`config.mk`:
```
export PLATFORM = ihp-sg13g2
export DESIGN_NAME = serializer_arbiter
export DESIGN_NICKNAME = d
export VERILOG_FILES = /design/src/rtl/serializer_arbiter.sv
export SDC_FILE = /design/constraint.sdc
export NUM_CORES = 1
export LEC_CHECK = 0
export ABC_AREA = 0
export BUFFER_PORTS_ARGS = -buffer_cell sg13g2_buf_4
export CORE_UTILIZATION = 38
export DETAILED_ROUTE_END_ITERATION = 8
export GPL_TIMING_DRIVEN = 0
export PLACE_DENSITY = 0.71
export REMOVE_ABC_BUFFERS = 1
export SLEW_MARGIN = 20
export SYNTH_ARGS = -nofsm -noshare
export SYNTH_HDL_FRONTEND = slang
export SYNTH_SLANG_ARGS = --single-unit
```
`constraint.sdc`:
```
create_clock -name clk -period 1 [get_ports clk]
set_input_delay 0.2 -clock clk [delete_from_list [all_inputs] [get_ports clk]]
set_output_delay 0.2 -clock clk [all_outputs]
set_load 0.05 [all_outputs]
```
`src/rtl/serializer_arbiter.sv`:
```
// serializer_arbiter
// Round-robin scheduler that lets N_REQ word sources share one serializer
// parallel input. A two-state FSM (IDLE/GRANT) picks a lane, the granted lane
// streams words into a registered output stage, and the serializer drains it.
// Optional feature: define ARB_BURST_EN to let a grant hold for up to
// MAX_BURST words. When it is undefined every grant carries exactly one word.
// busy_o mirrors the FSM state (1 = GRANT) for observation.
//
// Handshake semantics (both sides): a transfer happens on a rising clk edge
// where valid and ready are both high. Valid is never withdrawn by this block
// once raised on ser_valid_o, and ser_data_o stays stable until it transfers.
// req_ready_o is combinational and never depends on req_valid_i.

module serializer_arbiter #(
  parameter int N_REQ     = 4,
  parameter int WIDTH     = 16,
  parameter int LOG_N_REQ = 2,
  parameter int MAX_BURST = 4
) (
  input  logic                   clk,
  input  logic                   reset,
  input  logic [N_REQ*WIDTH-1:0] req_data_i,
  input  logic [N_REQ-1:0]       req_valid_i,
  output logic [N_REQ-1:0]       req_ready_o,
  output logic [WIDTH-1:0]       ser_data_o,
  output logic                   ser_valid_o,
  input  logic                   ser_ready_i,
  output logic [LOG_N_REQ-1:0]   grant_o,
  output logic                   busy_o
);

  // Reject configurations the round-robin and burst logic cannot support.
  if (N_REQ < 2 || LOG_N_REQ != $clog2(N_REQ) || MAX_BURST < 1) begin : g_bad_cfg
    $error("serializer_arbiter: invalid parameter combination");
  end

  typedef enum logic [0:0] {
    ST_IDLE  = 1'b0,
    ST_GRANT = 1'b1
  } state_e;

  state_e                 state_q, state_d;
  logic [LOG_N_REQ-1:0]   grant_q, grant_d;
  logic [LOG_N_REQ-1:0]   last_grant_q, last_grant_d;
  logic [WIDTH-1:0]       ser_data_q, ser_data_d;
  logic                   ser_valid_q, ser_valid_d;

  logic [WIDTH-1:0]       lane_word [N_REQ];
  logic [LOG_N_REQ-1:0]   rr_pick;
  logic [LOG_N_REQ-1:0]   cand;
  logic                   any_valid;
  logic                   gnt_valid;
  logic                   out_free;
  logic                   req_xfer;
  logic                   ser_xfer;
  logic                   burst_last;

`ifdef ARB_BURST_EN
  localparam int CNT_W = $clog2(MAX_BURST + 1);
  logic [CNT_W-1:0] burst_cnt_q, burst_cnt_d;
  // Grant ends on the transfer that completes the MAX_BURST-th word.
  assign burst_last = (burst_cnt_q == CNT_W'(MAX_BURST - 1));
`else
  // Strict one-word-per-grant round robin.
  assign burst_last = 1'b1;
`endif

  // Wrap-around increment of a lane index (N_REQ need not be a power of two).
  function automatic logic [LOG_N_REQ-1:0] next_lane(input logic [LOG_N_REQ-1:0] from);
    if (from == LOG_N_REQ'(N_REQ - 1)) begin
      return '0;
    end
    return from + 1'b1;
  endfunction

  // Unpack the flat requester bus into per-lane words.
  for (genvar g = 0; g < N_REQ; g++) begin : g_lane
    assign lane_word[g] = req_data_i[g*WIDTH +: WIDTH];
  end

  // Transfer qualifiers: the output register can take a word when it is empty
  // or is being drained in the same cycle.
  assign busy_o    = (state_q == ST_GRANT);
  assign grant_o   = grant_q;
  assign gnt_valid = req_valid_i[grant_q];
  assign out_free  = !ser_valid_q || ser_ready_i;
  assign req_xfer  = busy_o && out_free && gnt_valid;
  assign ser_xfer  = ser_valid_q && ser_ready_i;

  assign ser_data_o  = ser_data_q;
  assign ser_valid_o = ser_valid_q;

  // Per-lane ready: only the granted lane, only while the output can accept.
  always_comb begin
    req_ready_o = '0;
    if (busy_o && out_free) begin
      req_ready_o[grant_q] = 1'b1;
    end
  end

  // Round-robin search starting just after the last granted lane.
  always_comb begin
    rr_pick   = '0;
    any_valid = 1'b0;
    cand      = next_lane(last_grant_q);
    for (int k = 0; k < N_REQ; k++) begin
      if (!any_valid && req_valid_i[cand]) begin
        rr_pick   = cand;
        any_valid = 1'b1;
      end
      cand = next_lane(cand);
    end
  end

  // FSM next-state: arbitrate in IDLE, stream the granted lane in GRANT.
  always_comb begin
    state_d      = state_q;
    grant_d      = grant_q;
    last_grant_d = last_grant_q;
`ifdef ARB_BURST_EN
    burst_cnt_d  = burst_cnt_q;
`endif
    unique case (state_q)
      ST_IDLE: begin
        if (any_valid) begin
          grant_d = rr_pick;
          state_d = ST_GRANT;
`ifdef ARB_BURST_EN
          burst_cnt_d = '0;
`endif
        end
      end
      ST_GRANT: begin
`ifdef ARB_BURST_EN
        if (req_xfer) begin
          burst_cnt_d = burst_cnt_q + 1'b1;
        end
`endif
        // A lane dropping valid forfeits the remainder of its burst.
        if (!gnt_valid || (req_xfer && burst_last)) begin
          state_d      = ST_IDLE;
          last_grant_d = grant_q;
        end
      end
      default: begin
        state_d = ST_IDLE;
      end
    endcase
  end

  // Output register next-state: a new word always wins over a plain drain,
  // so a simultaneous load and drain keeps valid high with the new word.
  always_comb begin
    ser_data_d  = ser_data_q;
    ser_valid_d = ser_valid_q;
    if (req_xfer) begin
      ser_data_d  = lane_word[grant_q];
      ser_valid_d = 1'b1;
    end else if (ser_xfer) begin
      ser_valid_d = 1'b0;
    end
  end

  // State and output registers; reset drops any pending word.
  always_ff @(posedge clk) begin
    if (reset) begin
      state_q      <= ST_IDLE;
      grant_q      <= '0;
      last_grant_q <= LOG_N_REQ'(N_REQ - 1);
      ser_data_q   <= '0;
      ser_valid_q  <= 1'b0;
    end else begin
      state_q      <= state_d;
      grant_q      <= grant_d;
      last_grant_q <= last_grant_d;
      ser_data_q   <= ser_data_d;
      ser_valid_q  <= ser_valid_d;
    end
  end

`ifdef ARB_BURST_EN
  // Burst counter register.
  always_ff @(posedge clk) begin
    if (reset) begin
      burst_cnt_q <= '0;
    end else begin
      burst_cnt_q <= burst_cnt_d;
    end
  end
`endif

endmodule
```
==> metrics, run 1 <==
slew margin rel.=87.4%; unique cell type count in the Yosys netlist=28; TritonCTS buffer count=5; Leak Pwr=187 nW; total internal power=2.04 mW; violated checks=setup timing; wire length of the first global-routing pass=12.2 mm; Cell Count, Final, Fillers Out=301; Final Hold Slack=0.270 ns; Mapped Avg Cell Area=18.8 µm²; maximum level of the CTS H-tree=2; detailed-route DRC error count=0; number of antenna-violating nets in the routed design=0; detailed-route via count=1559; net switching component of the power=0.664 mW; element type at the critical path end=flop; Final Core Density=70.6%; antenna violations before repair=0; root buffer cell=sg13g2_buf_4; worst-margin pin slew=0.317 ns; count of mapped cells out of synthesis=151; Filler Cell Count=321; pin count of the biggest net entering global routing=9; final antenna diode count=0; final worst-path cycle share=114%; residual overflow from global routing=0; power density relative to cell area=536 mW/mm²; worst path arrival time=1.21 ns; placement row count=22; overall die width=121 µm; result of the run=finished, violations left; Pre-antenna DRT Iters=4; share of post-route cells with drive strength above 1=56.5%; most common library cell in the layout ignoring fill and taps=sg13g2_buf_4; max_cap viols=0; post-detailed-placement cell area=0.00430 mm²; largest cells by area after synthesis=sg13g2_dfrbpq_1 (38%), sg13g2_mux4_1 (21%), sg13g2_nand2_1 (6.1%), sg13g2_a21oi_1 (5.1%), sg13g2_a21oi_2 (5.1%); die outline area=0.0148 mm²; worst-case vdd ir drop=0.00487 V; I/O pin count=95; post-layout worst setup margin=-0.144 ns; share of power burned in combinational logic=37.3%; die outline height=121 µm; endpoints failing hold=0; shortest period the worst path allows=1.14 ns; area share of the leading cell type in the synthesized netlist=37.9%; Port Buffer Count=94; commonest cells after routing, fill and taps aside=sg13g2_buf_4 (94), sg13g2_nand2_2 (29), sg13g2_buf_1 (24), sg13g2_tiehi (22), sg13g2_dfrbpq_1 (18); post-synthesis sequential element count=22; Starting Density=39.8%; maximum clock skew at final layout=0.00462 ns; Setup CP Type=reg2reg; number of max-fanout violations in the final report=0; final weighted congestion in routability-driven placement=0.566; multi-input logic area=0.00169 mm²; Clk pin slew, worst setup/hold paths=0.05 ns; clock tree from TritonCTS=built; total wirelength of the detailed-routed design=8.11 mm; post-detail-place hpwl=6.53 mm; setup slack at placement=-1.17 ns; global-route total usage across every layer=7.62%; Total Nets Final=372; area grow syn2layout=77.6%; post-route cell area=0.00505 mm²; startpoint class of the critical path=flop; fraction of the yosys area taken by sequential cells=37.9%; insertion delay to the later sink of the worst-skew pair=0.19 ns; sum of internal, switching and leakage power=2.71 mW; vias in the first global route=1748; share of total power in sequential cells=48.1%; clk buf depth=2; class of the worst hold path=in2reg; RSZ-0062 raised after global routing=true; clock share of power=14.6%; Switching Share=24.6%; synthesis warning total=1; critical path required time=1.07 ns; most frequently used flop master after synthesis=sg13g2_dfrbpq_1; routed via count divided by cell count=5.18; average wire length per cell after detail routing=26.9 µm; core area=0.00715 mm²; Tapcell Cnt=0; Fin Setup TNS=-2.61 ns; violation count after the first detailed-routing iteration=90; number of placed instances, taps included=271; count of pins over their slew limit=0; maximum achievable frequency=0.874 GHz; cell type contributing the most total cell area after synthesis=sg13g2_dfrbpq_1; total setup violations reported at the end of the flow=22; maximum fanout encountered on the critical timing path=6; area of the mapped netlist=0.00284 mm²; Storage cell area=0.00109 mm²; hold buffers post-CTS=0; TritonCTS sink count=22
power groups by stage:
stage	Combinational [mW]	Sequential, mW	Clock (mW)
2_1_floorplan	0.339	1.44	0
6_report	1.01	1.30	0.396
4_1_cts	0.981	1.30	0.407
3_3_place_gp	0.716	1.37	0
5_1_grt	1.07	1.31	0.444
3_5_place_dp	0.797	1.31	0
cells by family after synthesis:
| logic type | after synthesis | share of synthesized area [%] |
|---|---|---|
| and+or+nand+nor | 58 | 17.7 |
| muxes | 20 | 24.1 |
| AOI/OAI and AO/OA | 34 | 13.1 |
| other | 1 | 0.255 |
| DFF | 22 | 37.9 |
| buffers and inverters | 16 | 6.96 |
path summary, 6_finish.rpt:
check / startpoint / endpoint / slack, ns / cells after the start
min: reset / ser_data_o[14] / 0.27 / 3
max: grant_o[1] / ser_data_o[8] / -0.14 / 9
min reg2reg: ser_data_o[4] / ser_data_o[4] / 0.30 / 2
max reg2reg: grant_o[1] / ser_data_o[8] / -0.14 / 9
critical path, cell delays in order, from the launching register on:
cell and delay [ns]:
sg13g2_dfrbpq_2 0.20, sg13g2_buf_8 0.07, sg13g2_buf_16 0.07, sg13g2_mux2_1 0.16, sg13g2_mux2_2 0.15, sg13g2_and2_2 0.11, sg13g2_buf_8 0.09, sg13g2_buf_16 0.08
sg13g2_nand2_2 0.03, sg13g2_a21oi_2 0.05
what timing repair did:
action                                 CTS  global route
gates resized for setup                 55            16
endpoints found under the hold margin    0             0
gates cloned                             0             0
setup buffers                           24             3
pin swaps                                7             7
setup endpoints to repair               27            24
area by class of cell:
| type | instances | area share, % |
|---|---|---|
| Tie cell | 22 | 3.16 |
| Sequential cell | 22 | 21.5 |
| Inverter | 5 | 0.539 |
| Multi-Input combinational cell | 112 | 33.4 |
| Timing Repair Buffer | 133 | 39.7 |
| Clock inverter | 2 | 0.216 |
| Clock buffer | 5 | 1.44 |
synth_stat cells (2+ instances only):
| library cell | count |
|---|---|
| sg13g2_a22oi_1 | 3 |
| sg13g2_nand2_1 | 24 |
| sg13g2_buf_1 | 5 |
| sg13g2_inv_1 | 5 |
| sg13g2_nor2b_1 | 2 |
| sg13g2_buf_8 | 3 |
| sg13g2_nand3_1 | 2 |
| sg13g2_nor2_1 | 8 |
| sg13g2_a21oi_1 | 16 |
| sg13g2_dfrbpq_1 | 22 |
| sg13g2_mux4_1 | 16 |
| sg13g2_nand2_2 | 11 |
| sg13g2_o21ai_1 | 4 |
| sg13g2_nor3_1 | 4 |
| sg13g2_a21oi_2 | 10 |
| sg13g2_buf_2 | 2 |
| sg13g2_mux2_1 | 3 |
routing by layer:
| layer | global-route usage, % | up-vias | wire [µm] |
|---|---|---|---|
| Metal1 | - | 859 | - |
| Metal2 | 18.9 | 672 | 4320 |
| Metal3 | 12.3 | 28 | 3640 |
| Metal4 | 0.0646 | 0 | 146 |
| Metal5 | 0 | - | 0 |
registers in the layout (all words and copies together) (netlist names):
| signal | cells |
|---|---|
| last_grant_q | 2 |
| ser_data_o | 16 |
| grant_o | 2 |
| busy_o | 1 |
| ser_valid_o | 1 |
Power figures use the tool's default switching activity.
==> run 2: changes to the inputs <==
CORE_UTILIZATION = 43   (was 38)
PLACE_DENSITY = 0.76   (was 0.71)
==> run 2 against run 1 <==
Effect of this change:
- the run still ends with setup timing unresolved
- worst setup slack improved by 0.050 ns
- cell count rose by 1.0%
- via count up 1.7%
- maximum frequency rose by 4.5%
- clock power rose by 2%
==> metrics, run 2 (synthesized netlist as in run 1, its figures left out) <==
Storage cell area=0.00108 mm²; worst-case vdd ir drop=0.00802 V; RSZ-0062 raised after global routing=true; TritonCTS sink count=22; Filler Cell Count=266; final antenna diode count=0; placement row count=21; post-detail-place hpwl=6.29 mm; average wire length per cell after detail routing=26.2 µm; Largest register FFs=16; violation count after the first detailed-routing iteration=72; share of post-route cells with drive strength above 1=56.3%; Crit path largest cell delay=0.20 ns; shortest period the worst path allows=1.09 ns; worst-margin pin slew=0.254 ns; max_cap viols=0; number of antenna-violating nets in the routed design=0; violated checks=setup timing; maximum fanout encountered on the critical timing path=6; Tapcell Cnt=0; Clk pin slew, worst setup/hold paths=0.05 ns; area grow syn2layout=77.7%; Leak Pwr=140 nW; count of pins over their slew limit=0; post-route cell area=0.00505 mm²; post-detailed-placement cell area=0.00430 mm²; clk buf depth=2; worst path arrival time=1.16 ns; maximum level of the CTS H-tree=2; TritonCTS buffer count=5; slew margin rel.=89.9%; die outline area=0.0135 mm²; Setup CP Type=reg2reg; maximum achievable frequency=0.914 GHz; number of max-fanout violations in the final report=0; most common library cell in the layout ignoring fill and taps=sg13g2_buf_4; Max stage delay cell, worst path=sg13g2_dfrbpq_2; maximum clock skew at final layout=0.00228 ns; routed via count divided by cell count=5.22; final worst-path cycle share=109%; insertion delay to the later sink of the worst-skew pair=0.19 ns; vias in the first global route=1739; class of the worst hold path=in2reg; overall die width=116 µm; residual overflow from global routing=0; result of the run=finished, violations left; multi-input logic area=0.00168 mm²; I/O pin count=95; detailed-route DRC error count=0; clock tree from TritonCTS=built; endpoints failing hold=0; critical path cell sequence=buf_8 > mux2_1 > mux2_2 > and2_2 > buf_8 > buf_16 > nand2_2 > a21oi_2; wire length of the first global-routing pass=12.4 mm; total setup violations reported at the end of the flow=21; detailed-route via count=1586; Pre-antenna DRT Iters=4; global-route total usage across every layer=8.23%; commonest cells after routing, fill and taps aside=sg13g2_buf_4 (97), sg13g2_nand2_2 (28), sg13g2_buf_1 (25), sg13g2_tiehi (22), sg13g2_dfrbpq_1 (19); post-layout worst setup margin=-0.0942 ns; Port Buffer Count=94; power density relative to cell area=535 mW/mm²; Starting Density=44.4%; element type at the critical path end=flop; crit-path most repeated cell=sg13g2_buf_8; hold buffers post-CTS=0; Fin Setup TNS=-1.59 ns; Total Nets Final=375; final weighted congestion in routability-driven placement=0.545; total wirelength of the detailed-routed design=7.95 mm; startpoint class of the critical path=flop; pin count of the biggest net entering global routing=9; critical path required time=1.07 ns; core area=0.00640 mm²; root buffer cell=sg13g2_buf_4; die outline height=116 µm; antenna violations before repair=0
## run 2: cell types whose count changed in the layout (fill, tap and decap cells not counted), sizes merged
| cell | change |
|---|---|
| buf | +3 |
## run 2: repair_timing
item / in CTS / in global routing
setup buffers: 22 / 9
gates resized for setup: 62 / 13
endpoints found under the setup margin: 27 / 26
pin swaps: 8 / 16
## run 2: worst paths after layout
| check | start | endpoint | slack (ns) | cells past startpoint |
|---|---|---|---|---|
| max | grant_o[1] | ser_data_o[15] | -0.09 | 8 |
| min | reset | ser_data_o[0] | 0.28 | 3 |
| max reg2reg | grant_o[1] | ser_data_o[15] | -0.09 | 8 |
| min reg2reg | ser_data_o[3] | ser_data_o[3] | 0.30 | 2 |
## run 2: where the power goes
part           switching, mW  internal, mW  total (mW)
Sequential            0.0309          1.27        1.30
Clock                  0.213         0.191       0.404
Combinational          0.424         0.569       0.993
Total                  0.668          2.03        2.70
## run 2: critical path, delay by kind of cell (launching register included)
family	cells	cell delay [ns]
DFF	1	0.20
AOI/OAI and AO/OA	1	0.05
and+or+nand+nor	2	0.14
buffers and inverters	3	0.25
muxes	2	0.33
## run 2: layer usage
metal	up-vias	part of all wire (%)	global-route usage [%]	wire length, µm
Metal3	13	42	12.5	3340
Metal4	0	0.48	0	38
Metal1	865	-	-	-
Metal5	-	0	0	0
Metal2	708	57	21.6	4570
## run 2: final cells by class
| class | instances | share of cell area [%] |
|---|---|---|
| tie | 22 | 3.16 |
| timing repair buffer | 136 | 39.8 |
| sequential | 22 | 21.5 |
| clock buffer | 5 | 1.44 |
| multi-input combinational | 112 | 33.4 |
| clock inverter | 2 | 0.216 |
| inverter | 5 | 0.575 |
## run 2: through the flow
step / hold slack [ns] / setup WS [ns] / instances / total power, mW / utilization (%)
3_5_place_dp: 0.300 / -0.903 / 271 / 2.10 / 67.2
3_3_place_gp: 0.289 / -0.951 / 255 / 2.08 / 65.4
2_1_floorplan: 0.250 / -0.756 / 161 / 1.78 / -
4_1_cts: 0.270 / -0.0736 / 299 / 2.67 / 77.1
6_report: 0.275 / -0.0942 / 304 / 2.70 / 78.9
5_1_grt: 0.285 / -0.148 / 304 / 2.81 / 78.9
==> run 3: changes to the inputs <==
CORE_MARGIN = 18   (was default)
==> run 3 against run 2 <==
Effect of this change:
- the flow still finishes with violations (setup timing)
- clock-buffer cell count is the same
- sequential cell count did not move
- critical path depth did not move
- combinational power is 0.5% higher
- maximum frequency shrank 1.2%
- cell count down 0.99%
- via count up 1.3%
- worst setup slack got worse by 0.013 ns
- clock power up 1%
- largest power group unchanged
==> metrics, run 3 (synthesized netlist as in run 1, its figures left out) <==
Fin Setup TNS=-1.80 ns; Starting Density=44.4%; Final Hold Slack=0.246 ns; number of placed instances, taps included=271; final worst-path cycle share=111%; Metal2 wire length=4.85 mm; kind of cell adding the most delay to the critical path=multiplexers; count of pins over their slew limit=0; crit path buf inv count=3; insertion delay to the later sink of the worst-skew pair=0.20 ns; TritonCTS sink count=22; post-layout worst setup margin=-0.108 ns; global-route total usage across every layer=8.31%; RSZ-0062 raised after global routing=true; Setup CP Type=reg2reg; TritonCTS buffer count=5; worst-case vdd ir drop=0.00338 V; die outline area=0.0138 mm²; overall die width=117 µm; endpoints failing hold=0; max_cap viols=0; worst path arrival time=1.18 ns; element type at the critical path end=flop; crit-path most repeated cell=sg13g2_buf_8; critical path required time=1.07 ns; residual overflow from global routing=0; most common library cell in the layout ignoring fill and taps=sg13g2_buf_4; I/O pin count=95; detailed-route DRC error count=0; total wirelength of the detailed-routed design=8.69 mm; Max stage delay cell, worst path=sg13g2_dfrbpq_2; pin count of the biggest net entering global routing=9; total internal power=2.03 mW; post-detail-place hpwl=6.53 mm; core area=0.00640 mm²; net switching component of the power=0.679 mW; slew margin rel.=89.5%; wire length of the first global-routing pass=12.3 mm; Cell Count, Final, Fillers Out=301; final weighted congestion in routability-driven placement=0.585; Port Buffer Count=94; violated checks=setup timing; Leak Pwr=142 nW; vias in the first global route=1710; routed via count divided by cell count=5.34; commonest cells after routing, fill and taps aside=sg13g2_buf_4 (95), sg13g2_nand2_2 (26), sg13g2_tiehi (22), sg13g2_buf_1 (22), sg13g2_dfrbpq_1 (18); Largest register FFs=16; routed wl Metal4=379 µm; maximum fanout encountered on the critical timing path=8; Tapcell Cnt=0; Pre-antenna DRT Iters=4; worst-margin pin slew=0.264 ns; share of power burned in combinational logic=36.9%; clk buf depth=2; placement row count=21; number of antenna-violating nets in the routed design=0; critical path cell sequence=buf_8 > mux2_1 > mux2_2 > and2_2 > buf_8 > buf_16 > nand2_2 > a21oi_1; share of total power in sequential cells=48.1%; detailed-route via count=1606; antenna violations before repair=0; maximum achievable frequency=0.903 GHz; total setup violations reported at the end of the flow=22; clock tree from TritonCTS=built; die outline height=117 µm; result of the run=finished, violations left; top routing layer in use=Metal4; final antenna diode count=0; shortest period the worst path allows=1.11 ns; class of the worst hold path=in2reg; area grow syn2layout=76.1%; maximum clock skew at final layout=0.00389 ns; share of post-route cells with drive strength above 1=56.1%; Clk pin slew, worst setup/hold paths=0.05 ns; startpoint class of the critical path=flop; average wire length per cell after detail routing=28.9 µm; clock share of power=15.1%; Total Nets Final=372; number of max-fanout violations in the final report=0; Switching Share=25.1%; root buffer cell=sg13g2_buf_4; maximum level of the CTS H-tree=2; Crit path largest cell delay=0.21 ns; power density relative to cell area=541 mW/mm²; Metal3 WL=3.46 mm; hold buffers post-CTS=0; violation count after the first detailed-routing iteration=70
## run 3: cell count changes in the layout (fill, tap and decap cells not counted), sizes merged
| cell | delta |
|---|---|
| buf | -3 |
## run 3: metal layers
layer / global-route usage, % / up-vias
Metal5: 0 / -
Metal4: 0.590 / 0
Metal3: 12.4 / 51
Metal2: 21.5 / 698
Metal1: - / 857
## run 3: path summary, 6_finish.rpt
kind                 start             end  slack (ns)  cells past startpoint
max             grant_o[1]  ser_data_o[12]       -0.11                      8
min reg2reg  ser_data_o[0]   ser_data_o[0]        0.30                      2
min                  reset  ser_data_o[13]        0.25                      3
max reg2reg     grant_o[1]  ser_data_o[12]       -0.11                      8
## run 3: stage by stage
step	area [µm²]	util (%)	total power, mW	setup WS [ns]
2_1_floorplan	2820	-	1.78	-0.756
3_3_place_gp	4190	65.4	2.08	-0.945
3_5_place_dp	4300	67.2	2.10	-0.870
4_1_cts	4870	76.0	2.66	-0.0882
5_1_grt	5000	78.2	2.81	-0.174
6_report	5000	78.2	2.71	-0.108
## run 3: layout make-up
type                    count  area (µm²)
fillers                   261        1400
inverters                   5        29.0
clock inverters             2        10.9
repair buffers            133        1980
clock buffers               5        72.6
multi-input cells         112        1670
tie cells                  22         160
flip-flops and latches     22        1090
## run 3: tightest hold or removal path, stage by stage
cell	delay [ns]
sg13g2_buf_4	0.06
sg13g2_buf_1	0.11
sg13g2_a21oi_2	0.04
## run 3: power by group through the flow
| stage | registers (mW) | clock network, mW | logic (mW) |
|---|---|---|---|
| finish | 1.30 | 0.408 | 0.998 |
| global route | 1.31 | 0.444 | 1.06 |
| CTS | 1.30 | 0.407 | 0.951 |
| detailed placement | 1.31 | 0 | 0.791 |
| global placement | 1.37 | 0 | 0.713 |
| floorplan | 1.44 | 0 | 0.339 |
## run 3: repair_timing
item	CTS	global route
setup buffers	18	7
gates resized for setup	59	13
pin swaps	7	9
setup endpoints to repair	27	25
